## config.mk

```make
export PLATFORM = asap7
export DESIGN_NAME = pipe_stage_reg
export DESIGN_NICKNAME = d
export VERILOG_FILES = /design/src/rtl/pipe_stage_reg.sv
export SDC_FILE = /design/constraint.sdc
export NUM_CORES = 1
export LEC_CHECK = 0
export BUFFER_PORTS_ARGS = -buffer_cell BUFx2_ASAP7_75t_R
export CAP_MARGIN = 10
export CORE_ASPECT_RATIO = 0.9
export CORE_MARGIN = 2.5
export CORE_UTILIZATION = 56
export CORNER = TC
export DETAILED_ROUTE_END_ITERATION = 12
export PLACE_DENSITY = 0.82
export SYNTH_ARGS = -nofsm -noshare
export SYNTH_HDL_FRONTEND = slang
export SYNTH_SLANG_ARGS = --single-unit
```

## constraint.sdc

```tcl
# times in ps, capacitances in fF
create_clock -name clk -period 540 [get_ports clk]
set_input_delay 81 -clock clk [delete_from_list [all_inputs] [get_ports clk]]
set_output_delay 81 -clock clk [all_outputs]
set_load 5 [all_outputs]
```

## src/rtl/pipe_stage_reg.sv

```systemverilog
// pipe_stage_reg: parametrised pipeline stage register with valid/ready
// handshake, synchronous flush, saturating drop counter and an optional
// 2-entry skid buffer that registers in_ready.
module pipe_stage_reg #(
   parameter int unsigned      WIDTH       = 32,
   parameter logic [WIDTH-1:0] RESET_VALUE = '0,
   parameter bit               SKID        = 1'b1,
   parameter int unsigned      CNT_W       = 16
) (
   input  logic             clk,
   input  logic             reset,
   input  logic             flush,
   input  logic             in_valid,
   output logic             in_ready,
   input  logic [WIDTH-1:0] in_data,
   output logic             out_valid,
   input  logic             out_ready,
   output logic [WIDTH-1:0] out_data,
   output logic [1:0]       occupancy,
   output logic [CNT_W-1:0] drop_count
);

   localparam logic [CNT_W-1:0] CNT_MAX = '1;

   logic accept;
   logic pop;

   assign accept = in_valid && in_ready;
   assign pop    = out_valid && out_ready;

   generate
      if (SKID) begin : g_skid
         // State encoding equals the number of held entries.
         localparam logic [1:0] ST_EMPTY = 2'd0;
         localparam logic [1:0] ST_ONE   = 2'd1;
         localparam logic [1:0] ST_FULL  = 2'd2;

         logic [1:0]       state_q, state_d;
         logic [WIDTH-1:0] main_q, main_d;
         logic [WIDTH-1:0] skid_q, skid_d;
         logic             in_ready_q;

         // Next-state and datapath selection; flush wins over accept/pop.
         always_comb begin
            state_d = state_q;
            main_d  = main_q;
            skid_d  = skid_q;
            case (state_q)
               ST_EMPTY: begin
                  if (accept) begin
                     state_d = ST_ONE;
                     main_d  = in_data;
                  end
               end
               ST_ONE: begin
                  if (accept && !pop) begin
                     state_d = ST_FULL;
                     skid_d  = in_data;
                  end else if (pop && !accept) begin
                     state_d = ST_EMPTY;
                  end else if (accept && pop) begin
                     main_d  = in_data;
                  end
               end
               ST_FULL: begin
                  if (pop) begin
                     state_d = ST_ONE;
                     main_d  = skid_q;
                  end
               end
               default: state_d = ST_EMPTY;
            endcase
            if (flush) begin
               state_d = ST_EMPTY;
               main_d  = RESET_VALUE;
            end
         end

         // Controlled state; in_ready is registered from the next state so
         // out_ready never reaches in_ready combinationally.
         always_ff @(posedge clk) begin
            if (reset) begin
               state_q    <= ST_EMPTY;
               main_q     <= RESET_VALUE;
               in_ready_q <= 1'b0;
            end else begin
               state_q    <= state_d;
               main_q     <= main_d;
               in_ready_q <= (state_d != ST_FULL);
            end
         end

         // Skid payload is only meaningful in FULL, so it needs no reset.
         always_ff @(posedge clk) begin
            skid_q <= skid_d;
         end

         assign in_ready  = in_ready_q;
         assign out_valid = (state_q != ST_EMPTY);
         assign out_data  = main_q;
         assign occupancy = state_q;
      end else begin : g_single
         logic             valid_q, valid_d;
         logic [WIDTH-1:0] main_q, main_d;

         // Load on accept, drain on pop without accept; flush empties.
         always_comb begin
            valid_d = valid_q;
            main_d  = main_q;
            if (accept) begin
               valid_d = 1'b1;
               main_d  = in_data;
            end else if (pop) begin
               valid_d = 1'b0;
            end
            if (flush) begin
               valid_d = 1'b0;
               main_d  = RESET_VALUE;
            end
         end

         // Single holding register.
         always_ff @(posedge clk) begin
            if (reset) begin
               valid_q <= 1'b0;
               main_q  <= RESET_VALUE;
            end else begin
               valid_q <= valid_d;
               main_q  <= main_d;
            end
         end

         assign in_ready  = !reset && (!valid_q || out_ready);
         assign out_valid = valid_q;
         assign out_data  = main_q;
         assign occupancy = {1'b0, valid_q};
      end
   endgenerate

   // Drop accounting: entries held minus the one popped, plus the one
   // accepted in the flush cycle. Two guard bits keep the sum exact.
   logic [2:0]       drop_inc;
   logic [CNT_W+1:0] drop_sum;
   logic [CNT_W-1:0] drop_count_q, drop_count_d;

   // Saturating increment of the drop counter on flush.
   always_comb begin
      drop_inc     = 3'(occupancy) - 3'(pop) + 3'(accept);
      drop_sum     = (CNT_W+2)'(drop_count_q) + (CNT_W+2)'(drop_inc);
      drop_count_d = drop_count_q;
      if (flush) begin
         if (drop_sum > (CNT_W+2)'(CNT_MAX)) begin
            drop_count_d = CNT_MAX;
         end else begin
            drop_count_d = drop_sum[CNT_W-1:0];
         end
      end
   end

   // Drop counter register.
   always_ff @(posedge clk) begin
      if (reset) begin
         drop_count_q <= '0;
      end else begin
         drop_count_q <= drop_count_d;
      end
   end

   assign drop_count = drop_count_q;

endmodule

```

-- After elaboration in Yosys (flattened, before gate mapping)
Index checks and enable logic that the tools add are counted.
- output and inout port bits: 52
- register bits after elaboration: 83
- mux-type cells: 13
- equal/unequal tests: 8
- $add $sub $neg: 3
- $lt $le $gt $ge: 1
- reductions and logical operators: 13
- operator list (cell ; number):
    $mux W32 ; 5
    $pmux W32 S3 ; 1
    $add A16 B3 Y17 ; 1
    $gt A17 B16 Y1 const B ; 1
    $mux W16 ; 1
    $ne A2 B2 Y1 const B ; 6
    $mux W2 ; 5
    $pmux W2 S3 ; 1
    $reduce_and A6 Y1 ; 1
    $logic_and A1 B1 Y1 ; 5
    $add A3 B1 Y3 ; 1
    $reduce_bool A3 Y1 ; 1
    $sub A2 B1 Y3 ; 1
    $eq A2 B1 Y1 const B ; 1
    $eq A2 B2 Y1 const B ; 1
    $logic_not A1 Y1 ; 2
    $logic_not A2 Y1 ; 1
    $reduce_and A2 Y1 ; 1
    $reduce_bool A2 Y1 ; 1
    $reduce_or A2 Y1 ; 1

-- Longest topological paths before layout
Gate-level depths: netlist of run 1.
- word-level depth: 8
- gate-level depth with buffers: 11
- depth with buffers taken out: 10

-- Worst setup path before layout of run 1
Ideal clock, no wire load.
- kind: in2reg
- from: input port out_ready
- to: register drop_count_q[9], in the netlist drop_count[9]
- library setup time: 6.8 ps
- arrival time: 387.6 ps
- slack: 145.6 ps
- required time: 533.2 ps
- cell stages on the path: 9
- cells stage by stage: OR2x6 OR4x2 AND3x1 FAx1 MAJx2 OR3x2 NOR3x2 OR5x1 OA211x2
- cells in the longest elaborated chain, start to end: 6
- RTL lines (element ; line ; RTL):
    start, declared ; 17 ; input logic out_ready,
    $logic_and A1 B1 Y1 * ; 29 ; assign pop = out_valid && out_ready;
    $sub A2 B1 Y3 * ; 148 ; drop_inc = 3'(occupancy) - 3'(pop) + 3'(accept);
    $add A3 B1 Y3 * ; 148 ;
    $add A16 B3 Y17 * ; 149 ; drop_sum = (CNT_W+2)'(drop_count_q) + (CNT_W+2)'(drop_inc);
    $gt A17 B16 Y1 ; 152 ; if (drop_sum > (CNT_W+2)'(CNT_MAX)) begin
    $mux W16 * ; 152 ;
    end signal, assigned ; 165 ; drop_count_q <= drop_count_d;
    end, declared ; 144 ; logic [CNT_W-1:0] drop_count_q, drop_count_d;
Mark *: on every way between the ends. The rest lies on a longest branch, timed or not.
A chain may end at the register's enable or synchronous reset.

-- Final worst setup path of run 1
- from: register g_skid.state_q[0], in the netlist occupancy[0]
- to: register drop_count_q[7], in the netlist drop_count[7]
- cells in the longest elaborated chain, start to end: 7
- RTL lines (element ; line ; RTL):
    start, declared ; 38 ; logic [1:0] state_q, state_d;
    start signal, assigned ; 87 ; state_q <= state_d;
    $reduce_bool A2 Y1 ; 99 ; assign out_valid = (state_q != ST_EMPTY);
    $logic_and A1 B1 Y1 ; 29 ;
    $sub A2 B1 Y3 * ; 148 ;
    $add A3 B1 Y3 * ; 148 ;
    $add A16 B3 Y17 * ; 149 ;
    $gt A17 B16 Y1 ; 152 ;
    $mux W16 * ; 152 ;
Marks and branches as above.

==> reports/results.tsv, run 1 <==
stage	metric	value	unit
worst_setup_path	critPathRequiredTime	602	ps
synthesis	ys_ff_latch	83	
power	finalPower	0.0004155	W
sta	fmax	2398	MHz
clocking	ctsResizeCount	0	
sta	drv_slew	0	
synthesis	synth_flop_cell	DFFHQNx1	
route	routedLengthm2	427	um
layout	final_cell_mix	BUFx2 (89), DFFHQNx1 (83), NOR2x1 (67), AO21x1 (66), INVx1 (55)	
layout	regArea	24.20	um2
clocking	root_buffer	BUFx4	
grt	grt_pass1_wl	1858	um
worst_setup_path	critPathLaunch	occupancy[0]	
clocking	clock_path_buffers	2	
synthesis	synth-compound-area-share	22.10	%
clocking	cts_tree	built	
worst_setup_path	crit_path_end_kind	register	
layout	syn_to_final_growth	14.87	%
worst_setup_path	crit_type	reg -> reg	
sta	fin_crit	416.9	ps
synthesis	synth-simple-area-share	25.23	%
grt	grt_pass1_vias	3844	
route	totalWireLength	1152	um
worst_setup_path	critPathMaxFanout	7	
synthesis	synthArstFlopShare	0	%
worst_setup_path	cp-start-kind	register	
layout	n_fill_cell	532	
floorplanning	die_width	15.71	um
worst_setup_path	max_stage_delay	78	ps
place	dp_hpwl	856.1	um
clocking	numCtsBuffers	9	
route	drtIter0Drc	162	
worst_setup_path	crit_chain	OR2x6, OR4x2, AND3x1, FAx1, MAJx2, OR3x2, NOR3x2, OR5x1, OA211x2	
synthesis	syn_inst	458	
power	p_leak	59.29	nW
grt	grt_remaining_overflow	0	
synthesis	synth-seq-area-share	41.83	%
worst_setup_path	ff2ff_setup_slack	123	ps
route	ant_nets	0	
sta	finalCritPeriodShare	77.21	%
floorplanning	initial_core_util	59.24	%
grt	gr-usage-all-layers	6.122	%
grt	grt_max_degree	66	
status	status	complete, no violations	
route	first_pass_iters	4	
layout	multiInputGateArea	29.04	um2
layout	drive_above_1_share	33.58	%
worst_setup_path	timing.rr.start	occupancy[0]	
route	dr_wl_m3	525	um
synthesis	synth_fa_ha_area_share	0.5796	%
layout	final_util	68.05	%
floorplanning	ioPinCount	89	
synthesis	synth_comb_area_leader	simple AND/OR/NAND/NOR gates	
sta	fin_setup_tns	0	ps
sta	setup_viol	0	
synthesis	synth_cell_types	36	
synthesis	syn_nets	496	
floorplanning	core_area	97.66	um2
synthesis	syn_area	57.85	um2
floorplanning	rows	34	
hold_path	hold_path.class	in -> reg	
floorplanning	die-area	230.1	um2
sta	fin_skew	4.158	ps
layout	antenna_cells	0	
route	vias_per_cell	6.671	
synthesis	syn_area_per_cell	0.1263	um2
job	drv_cap	0	
place	io_buffers	88	
synthesis	synth_warnings	1	
clocking	cts_max_level	3	
worst_setup_path	slowest_stage	DFFHQNx1	
worst_setup_path	crit_arrival	479	ps
clocking	path_clk_slew	26	ps
clocking	clock_sinks	83	
place	place_congestion	0.5382	
hold_path	hold_start	reset	
layout	final_common_cell	BUFx2	
sta	rsz0062_at_grt	no	
layout	fin_nets	570	
clocking	insertion_delay	63	ps
sta	hold_violations	0	
sta	tightest_slew	202.2	ps
power	power.density	6252	nW/um2
place	dpl_worst_slack	106.5	ps
floorplanning	die_h	14.64	um
power	ir_drop	0.002925	V
route	drc	0	
sta	worst_slack	123.1	ps
route	wl_per_cell	1.907	um
route	dr_wl_m4	126	um
clocking	holdBufCountCts	0	
clocking	cts_post_setup_buffers_inserted	0	
sta	slew_headroom	36.83	%
route	vias	4029	
synthesis	synthXorXnorAreaFrac	2.293	%
## synthesized netlist by cell type, types with 5 or more instances
cell type	instances	area (um2)
NAND2x1	42	3.674
AO21x1	66	5.774
BUFx2	28	2.041
NOR2x1	67	5.861
DFFHQNx1	83	24.20
OA21x2	11	1.123
OA211x2	36	4.199
OAI21x1	6	0.6998
OR3x1	13	1.137
INVx1	55	2.406
AND3x1	5	0.4374
OR4x1	7	0.7144
## flip-flops by register name, summed over array words and instances, names as in the netlist
| name | flops |
|---|---|
| out_data | 32 |
| occupancy | 2 |
| drop_count | 16 |
| g_skid.skid_q | 32 |
| in_ready | 1 |
## area by class of cell
class | instances | area share (%)
multi-input cells | 290 | 43.70
flip-flops and latches | 83 | 36.42
repair buffers | 92 | 10.27
inverters | 56 | 3.730
well taps | 68 | 2.984
clock buffers | 13 | 2.633
clock inverters | 2 | 0.2633
## worst paths after layout
check / to / cells past startpoint
worst min-delay path: in_ready / 2
worst max register to register: drop_count[7] / 9
worst min register to register: drop_count[5] / 2
worst max-delay path: drop_count[7] / 9
## per-layer routing
metal	global-route usage, %	up-vias	part of all wire, %
M7	0	-	0
M6	0	0	0
M5	2.611	0	6.3
M4	3.252	66	11
M3	11.36	193	46
M2	12.83	2122	37
M1	-	1648	-
## worst max-delay path: cells and delay by family, from the launching register on
family / cells / cell delay [ps]
adders and majority gates: 2 / 78
and+or+nand+nor: 6 / 222
AOI/OAI and AO/OA: 1 / 37
DFF: 1 / 78
## metrics by stage
step           cells  hold slack [ps]  area, um2
3_3_place_gp     589            70.16      64.53
4_1_cts          604            30.41      66.46
3_5_place_dp     589            71.97      64.53
6_report         604            32.93      66.46
5_1_grt          604            28.81      66.46
2_1_floorplan    458            67.91      57.85
## logic make-up (layout without fill, tap and decap cells)
group | count (synthesis) | count (layout)
AND/OR/NAND/NOR | 155 | 155
XOR/XNOR | 8 | 8
AO/OA/AOI/OAI | 125 | 125
flip-flops | 83 | 83
buffers and inverters | 85 | 163
adder cells (fa/ha/maj) | 2 | 2
## where the power goes
group          leakage (nW)  internal (W)  switching, W  total [W]
logic                  38.3     0.0000333     0.0000284  0.0000618
clock network          2.51     0.0000632     0.0000618   0.000125
registers              18.5      0.000212     0.0000166   0.000229
total                  59.3      0.000309      0.000107   0.000415
Power figures use the tool's default switching activity.
==> inputs of run 2 (changes only) <==
==> constraint.sdc (replaced) <==
# times in ps, capacitances in fF
create_clock -name clk -period 420 [get_ports clk]
set_input_delay 63 -clock clk [delete_from_list [all_inputs] [get_ports clk]]
set_output_delay 63 -clock clk [all_outputs]
set_load 5 [all_outputs]
==> run 2 against run 1 <==
  * Core utilization is 1.1 points higher
  * Via count is essentially flat
  * First-iteration DRC count decreased by 14%
  * Non-clock buffer count is 3 higher
  * Fmax grew 7.7%
  * Critical endpoint is now drop_count[9]
  * Largest cell class unchanged
  * Largest power group unchanged
  * Highest routed layer unchanged
==> reports/results.tsv, run 2 (same netlist as run 1, synthesis figures left out) <==
stage	metric	value	unit	change
status	status	complete, no violations		unchanged
floorplanning	die_width	15.71	um	unchanged
clocking	cts_max_level	3		unchanged
layout	syn_to_final_growth	16.81	%	was 14.87%
sta	slew_headroom	32.00	%	was 36.83%
sta	holdWs	10.46	ps	was 32.93 ps
power	p_leak	61.44	nW	was 59.29 nW
place	dpl_worst_slack	22.65	ps	was 106.5 ps
worst_setup_path	crit_arrival	446	ps	was 479 ps
sta	fmax	2582	MHz	was 2398 MHz
route	first_pass_iters	3		was 4
floorplanning	initial_core_util	59.24	%	unchanged
clocking	holdBufCountCts	0		unchanged
clocking	insertion_delay	64	ps	was 63 ps
sta	hold_violations	0		unchanged
sta	worst_slack	32.73	ps	was 123.1 ps
clocking	path_clk_slew	28	ps	was 26 ps
layout	final_cell_area	67.58	um2	was 66.46 um2
clocking	cts_post_setup_buffers_inserted	0		unchanged
clocking	cts_tree	built		unchanged
place	io_buffers	88		unchanged
route	drtIter0Drc	140		was 162
route	ant_nets	0		unchanged
place	dp_hpwl	878.3	um	was 856.1 um
sta	fin_crit	387.3	ps	was 416.9 ps
sta	fin_setup_tns	0	ps	unchanged
layout	n_fill_cell	524		was 532
sta	setup_viol	0		unchanged
layout	antenna_cells	0		unchanged
place	placedInstanceArea	64.97	um2	was 64.53 um2
job	drv_cap	0		unchanged
grt	grt_pass1_vias	3808		was 3,844
hold_path	hold_path.class	in -> reg		unchanged
floorplanning	rows	34		unchanged
layout	drive_above_1_share	34.07	%	was 33.58%
layout	final_common_cell	BUFx2		unchanged
route	totalWireLength	1188	um	was 1152 um
sta	rsz0062_at_grt	no		unchanged
place	place_congestion	0.5565		was 0.5382
layout	multiInputGateArea	29.04	um2	unchanged
floorplanning	die-area	230.1	um2	unchanged
worst_setup_path	cp-start-kind	register		unchanged
sta	tightest_slew	217.6	ps	was 202.2 ps
clocking	numCtsBuffers	9		unchanged
sta	fin_skew	4.740	ps	was 4.158 ps
sta	finalCritPeriodShare	92.21	%	was 77.21%
grt	grt_max_degree	66		unchanged
worst_setup_path	crit_type	reg -> reg		unchanged
grt	gr-usage-all-layers	6.194	%	was 6.122%
clocking	clock_sinks	83		unchanged
route	wl_per_cell	1.954	um	was 1.907 um
route	vias	4033		was 4,029
route	drc	0		unchanged
layout	regArea	24.20	um2	unchanged
sta	drv_slew	0		unchanged
clocking	root_buffer	BUFx4		unchanged
worst_setup_path	crit_path_end_kind	register		unchanged
floorplanning	ioPinCount	89		unchanged
grt	grt_remaining_overflow	0		unchanged
power	ir_drop	0.003846	V	was 0.002925 V
floorplanning	die_h	14.64	um	unchanged
clocking	ctsResizeCount	0		unchanged
route	vias_per_cell	6.633		was 6.671
worst_setup_path	critPathMaxFanout	5		was 7
grt	grt_pass1_wl	1857	um	was 1858 um
layout	final_cell_mix	BUFx2 (89), DFFHQNx1 (83), NOR2x1 (67), AO21x1 (66), INVx1 (55)		unchanged
floorplanning	core_area	97.66	um2	unchanged
layout	fin_nets	573		was 570
power	power.density	8560	nW/um2	was 6252 nW/um2
clocking	clock_path_buffers	2		unchanged
worst_setup_path	critPathRequiredTime	479	ps	was 602 ps
run 2: layer usage:
| metal | global-route usage (%) | routed length, um | part of all wire [%] | up-vias |
|---|---|---|---|---|
| M1 | - | - | - | 1654 |
| M2 | 12.33 | 426 | 36 | 2084 |
| M3 | 11.85 | 540 | 45 | 224 |
| M4 | 3.490 | 138 | 12 | 71 |
| M5 | 2.716 | 83 | 7.0 | 0 |
| M6 | 0 | 0 | 0 | 0 |
| M7 | 0 | 0 | 0 | - |
run 2: worst paths after layout:
check | slack [ps] | startpoint | to | cells past startpoint
worst max-delay path | 33 | occupancy[0] | drop_count[9] | 10
worst min-delay path | 10 | reset | in_ready | 2
worst max register to register | 33 | occupancy[0] | drop_count[9] | 10
worst min register to register | 72 | drop_count[13] | drop_count[13] | 2
run 2: final cells by class:
class	instances	share of cell area, %
clock buffers	14	3.581
clock inverters	2	0.2805
flip-flops and latches	83	35.81
multi-input cells	290	42.98
repair buffers	95	10.74
inverters	56	3.668
well taps	68	2.934
run 2: worst max-delay path: stages, from the launching register on:
cell	delay, ps
DFFHQNx1	67
OR2x6	31
OA21x2	24
XNOR2x1	29
NOR2x1	21
FAx1	36
MAJx2	40
OR3x2	26
NOR3x2	20
OR5x1	49
OA211x2	37
run 2: power by group:
part / internal, W / switching, W
sequential: 0.000273 / 0.0000213
combinational: 0.0000434 / 0.0000371
clock: 0.000119 / 0.0000854
run 2: per-stage QoR:
| stage | utilization [%] | std cells | power, W |
|---|---|---|---|
| final | 69.20 | 608 | 0.0005785 |
| after global routing | 69.20 | 608 | 0.0005938 |
| after CTS | 69.20 | 608 | 0.0005811 |
| after detailed placement | 66.53 | 592 | 0.0003841 |
| after global placement | 66.53 | 592 | 0.0003826 |
| after floorplan | - | 458 | 0.0003665 |
==> inputs of run 3 (changes only) <==
--- a/config.mk
+++ b/config.mk
@@ -8,7 +8,7 @@
 export BUFFER_PORTS_ARGS = -buffer_cell BUFx2_ASAP7_75t_R
 export CAP_MARGIN = 10
 export CORE_ASPECT_RATIO = 0.9
-export CORE_MARGIN = 2.5
+export CORE_MARGIN = 1.5
 export CORE_UTILIZATION = 56
 export CORNER = TC
 export DETAILED_ROUTE_END_ITERATION = 12
==> constraint.sdc (replaced) <==
# times in ps, capacitances in fF
create_clock -name clk -period 380 [get_ports clk]
set_input_delay 57 -clock clk [delete_from_list [all_inputs] [get_ports clk]]
set_output_delay 57 -clock clk [all_outputs]
set_load 5 [all_outputs]
==> run 3 against run 2 <==
  * Wire length shrank 9.4%
  * Cell count grew 1.3%
  * Combinational power is 11% higher
  * Critical endpoint unchanged
  * Largest power group unchanged
==> reports/results.tsv, run 3 (same netlist as run 1, synthesis figures left out) <==
stage	metric	value	unit	change
status	status	complete, no violations		unchanged
layout	final_cells	616		was 608
power	switching_share	26.92	%	was 24.84%
hold_path	hold_path.class	in -> reg		unchanged
floorplanning	die_h	12.64	um	was 14.64 um
worst_setup_path	crit_chain	OR2x6, OR4x2, AND3x1, FAx1, MAJx2, OR3x2, NOR3x2, OR5x1, OA211x2		was OR2x6, OA21x2, XNOR2x1, NOR2x1, FAx1, MAJx2, OR3x2, NOR3x2, OR5x1, OA211x2
clocking	holdBufCountCts	0		unchanged
place	placedInstanceArea	65.38	um2	was 64.97 um2
layout	syn_to_final_growth	16.05	%	was 16.81%
worst_setup_path	crit_type	reg -> reg		unchanged
sta	drv_slew	0		unchanged
sta	fin_crit	378.3	ps	was 387.3 ps
layout	drive_above_1_share	34.80	%	was 34.07%
sta	rsz0062_at_grt	yes		was no
power	p_comb_share	15.8	%	was 13.9%
route	vias	4075		was 4,033
grt	grt.busiest_layer	M2		unchanged
grt	grt_remaining_overflow	0		unchanged
floorplanning	rows	35		was 34
power	power.density	8422	nW/um2	was 8560 nW/um2
sta	tightest_slew	191.9	ps	was 217.6 ps
grt	grt_pass1_vias	3907		was 3,808
grt	grt_util_m4	3.898	%	was 3.490%
worst_setup_path	crit_arrival	437	ps	was 446 ps
route	totalWireLength	1076	um	was 1188 um
floorplanning	ioPinCount	89		unchanged
layout	final_cell_mix	BUFx2 (89), DFFHQNx1 (83), NOR2x1 (67), AO21x1 (66), INVx1 (55)		unchanged
layout	final_util	66.45	%	was 69.20%
sta	fin_setup_tns	0	ps	unchanged
power	seq_power_share	57.5	%	was 50.8%
sta	fin_skew	4.286	ps	was 4.740 ps
grt	gr-usage-m2	16.27	%	was 12.33%
layout	n_fill_cell	523		was 524
route	routedLengthm2	405	um	was 426 um
sta	slew_headroom	40.04	%	was 32.00%
power	p_switching	0.0001522	W	was 0.0001437 W
worst_setup_path	max_stage_delay	65	ps	was 67 ps
route	drc	0		unchanged
route	dr_wl_m3	509	um	was 540 um
layout	final_cell_area	67.14	um2	was 67.58 um2
clocking	ctsResizeCount	0		unchanged
grt	grt_max_degree	56		was 66
sta	holdWs	6.984	ps	was 10.46 ps
worst_setup_path	crit_path_end_kind	register		unchanged
job	drv_cap	0		unchanged
clocking	path_clk_slew	26	ps	was 28 ps
floorplanning	core_area	101.0	um2	was 97.66 um2
worst_setup_path	critPathMaxFanout	5		unchanged
route	vias_per_cell	6.615		was 6.633
worst_setup_path	critPathRequiredTime	439	ps	was 479 ps
power	cell_internal_pwr	0.0004132	W	was 0.0004347 W
layout	fin_nets	579		was 573
clocking	insertion_delay	64	ps	about the same
clocking	numCtsBuffers	9		unchanged
place	place_congestion	0.5315		was 0.5565
route	ant_nets	0		unchanged
route	drtIter0Drc	115		was 140
power	ir_drop	0.004671	V	was 0.003846 V
grt	grtUsagem3	15.31	%	was 11.85%
clocking	cts_max_level	3		unchanged
grt	grt_pass1_wl	1807	um	was 1857 um
clocking	cts_tree	built		unchanged
worst_setup_path	worstPathBufferInverterCount	0		unchanged
grt	gr-usage-all-layers	7.726	%	was 6.194%
power	p_leak	60.74	nW	was 61.44 nW
clocking	clock_path_buffers	2		unchanged
worst_setup_path	cp-start-kind	register		unchanged
place	io_buffers	88		unchanged
layout	antenna_cells	0		unchanged
layout	final_common_cell	BUFx2		unchanged
route	wl_per_cell	1.747	um	was 1.954 um
sta	hold_violations	0		unchanged
route	first_pass_iters	4		was 3
clocking	clock_sinks	83		unchanged
power	p_clk_share	26.7	%	was 35.3%
place	place_inst	598		was 592
floorplanning	die_width	13.71	um	was 15.71 um
route	dr_wl_m4	116	um	was 138 um
worst_setup_path	slowest_stage	DFFHQNx1		unchanged
place	dp_hpwl	791.5	um	was 878.3 um
floorplanning	die-area	173.4	um2	was 230.1 um2
sta	setup_viol	0		unchanged
clocking	root_buffer	BUFx4		unchanged
sta	finalCritPeriodShare	99.55	%	was 92.21%
floorplanning	initial_core_util	57.26	%	was 59.24%
sta	fmax	2644	MHz	was 2582 MHz
worst_setup_path	crit_family	simple AND/OR/NAND/NOR gates		unchanged
[run 3: changes by cell type in the layout (fill, tap and decap cells not counted), sizes merged]
cell / delta
BUF: +5
INV: +1
[run 3: power by group through the flow]
stage,clock network [W],logic (W),registers (W)
6_report,0.000151,0.0000896,0.000325
5_1_grt,0.000161,0.0000945,0.000327
4_1_cts,0.000153,0.0000900,0.000325
3_5_place_dp,0,0.0000892,0.000336
3_3_place_gp,0,0.0000881,0.000335
2_1_floorplan,0,0.0000712,0.000334
[run 3: path summary, 6_finish.rpt]
| kind | startpoint | slack (ps) | cells after the start | endpoint |
|---|---|---|---|---|
| max | occupancy[0] | 2 | 9 | drop_count[9] |
| max reg2reg | occupancy[0] | 2 | 9 | drop_count[9] |
| min | reset | 7 | 2 | in_ready |
| min reg2reg | drop_count[13] | 71 | 2 | drop_count[13] |
[run 3: layout make-up]
class,count,area [um2],share of cell area [%]
Clock buffer,13,1.341,1.998
Multi-Input combinational cell,290,29.04,43.26
Timing Repair Buffer,101,7.786,11.60
Clock inverter,3,0.2479,0.3692
Tap cell,70,2.041,3.040
Sequential cell,83,24.20,36.05
Inverter,56,2.479,3.692
[run 3: repair_timing]
action	4_1_cts	5_1_grt
setup buffers	1	1
pin swaps	0	1
setup endpoints to repair	1	2
cloned	0	0
[run 3: stage by stage]
step,setup slack [ps],total power [W]
after floorplan,-1.176,0.0004051
after global placement,3.837,0.0004230
after detailed placement,-2.707,0.0004250
after CTS,5.242,0.0005684
after global routing,-2.010,0.0005830
final,1.721,0.0005654
[run 3: worst reg2reg max path, delay by kind of cell (launching register included)]
kind	cells	stage delay, ps
flops	1	65
fa+ha+maj	2	69
compound gates	1	36
simple gates	6	203
[run 3: per-layer routing]
metal / vias to the layer above / part of all wire (%)
M7: - / 0
M3: 243 / 47
M1: 1671 / -
M2: 2098 / 38
M4: 63 / 11
M6: 0 / 0
M5: 0 / 4.2
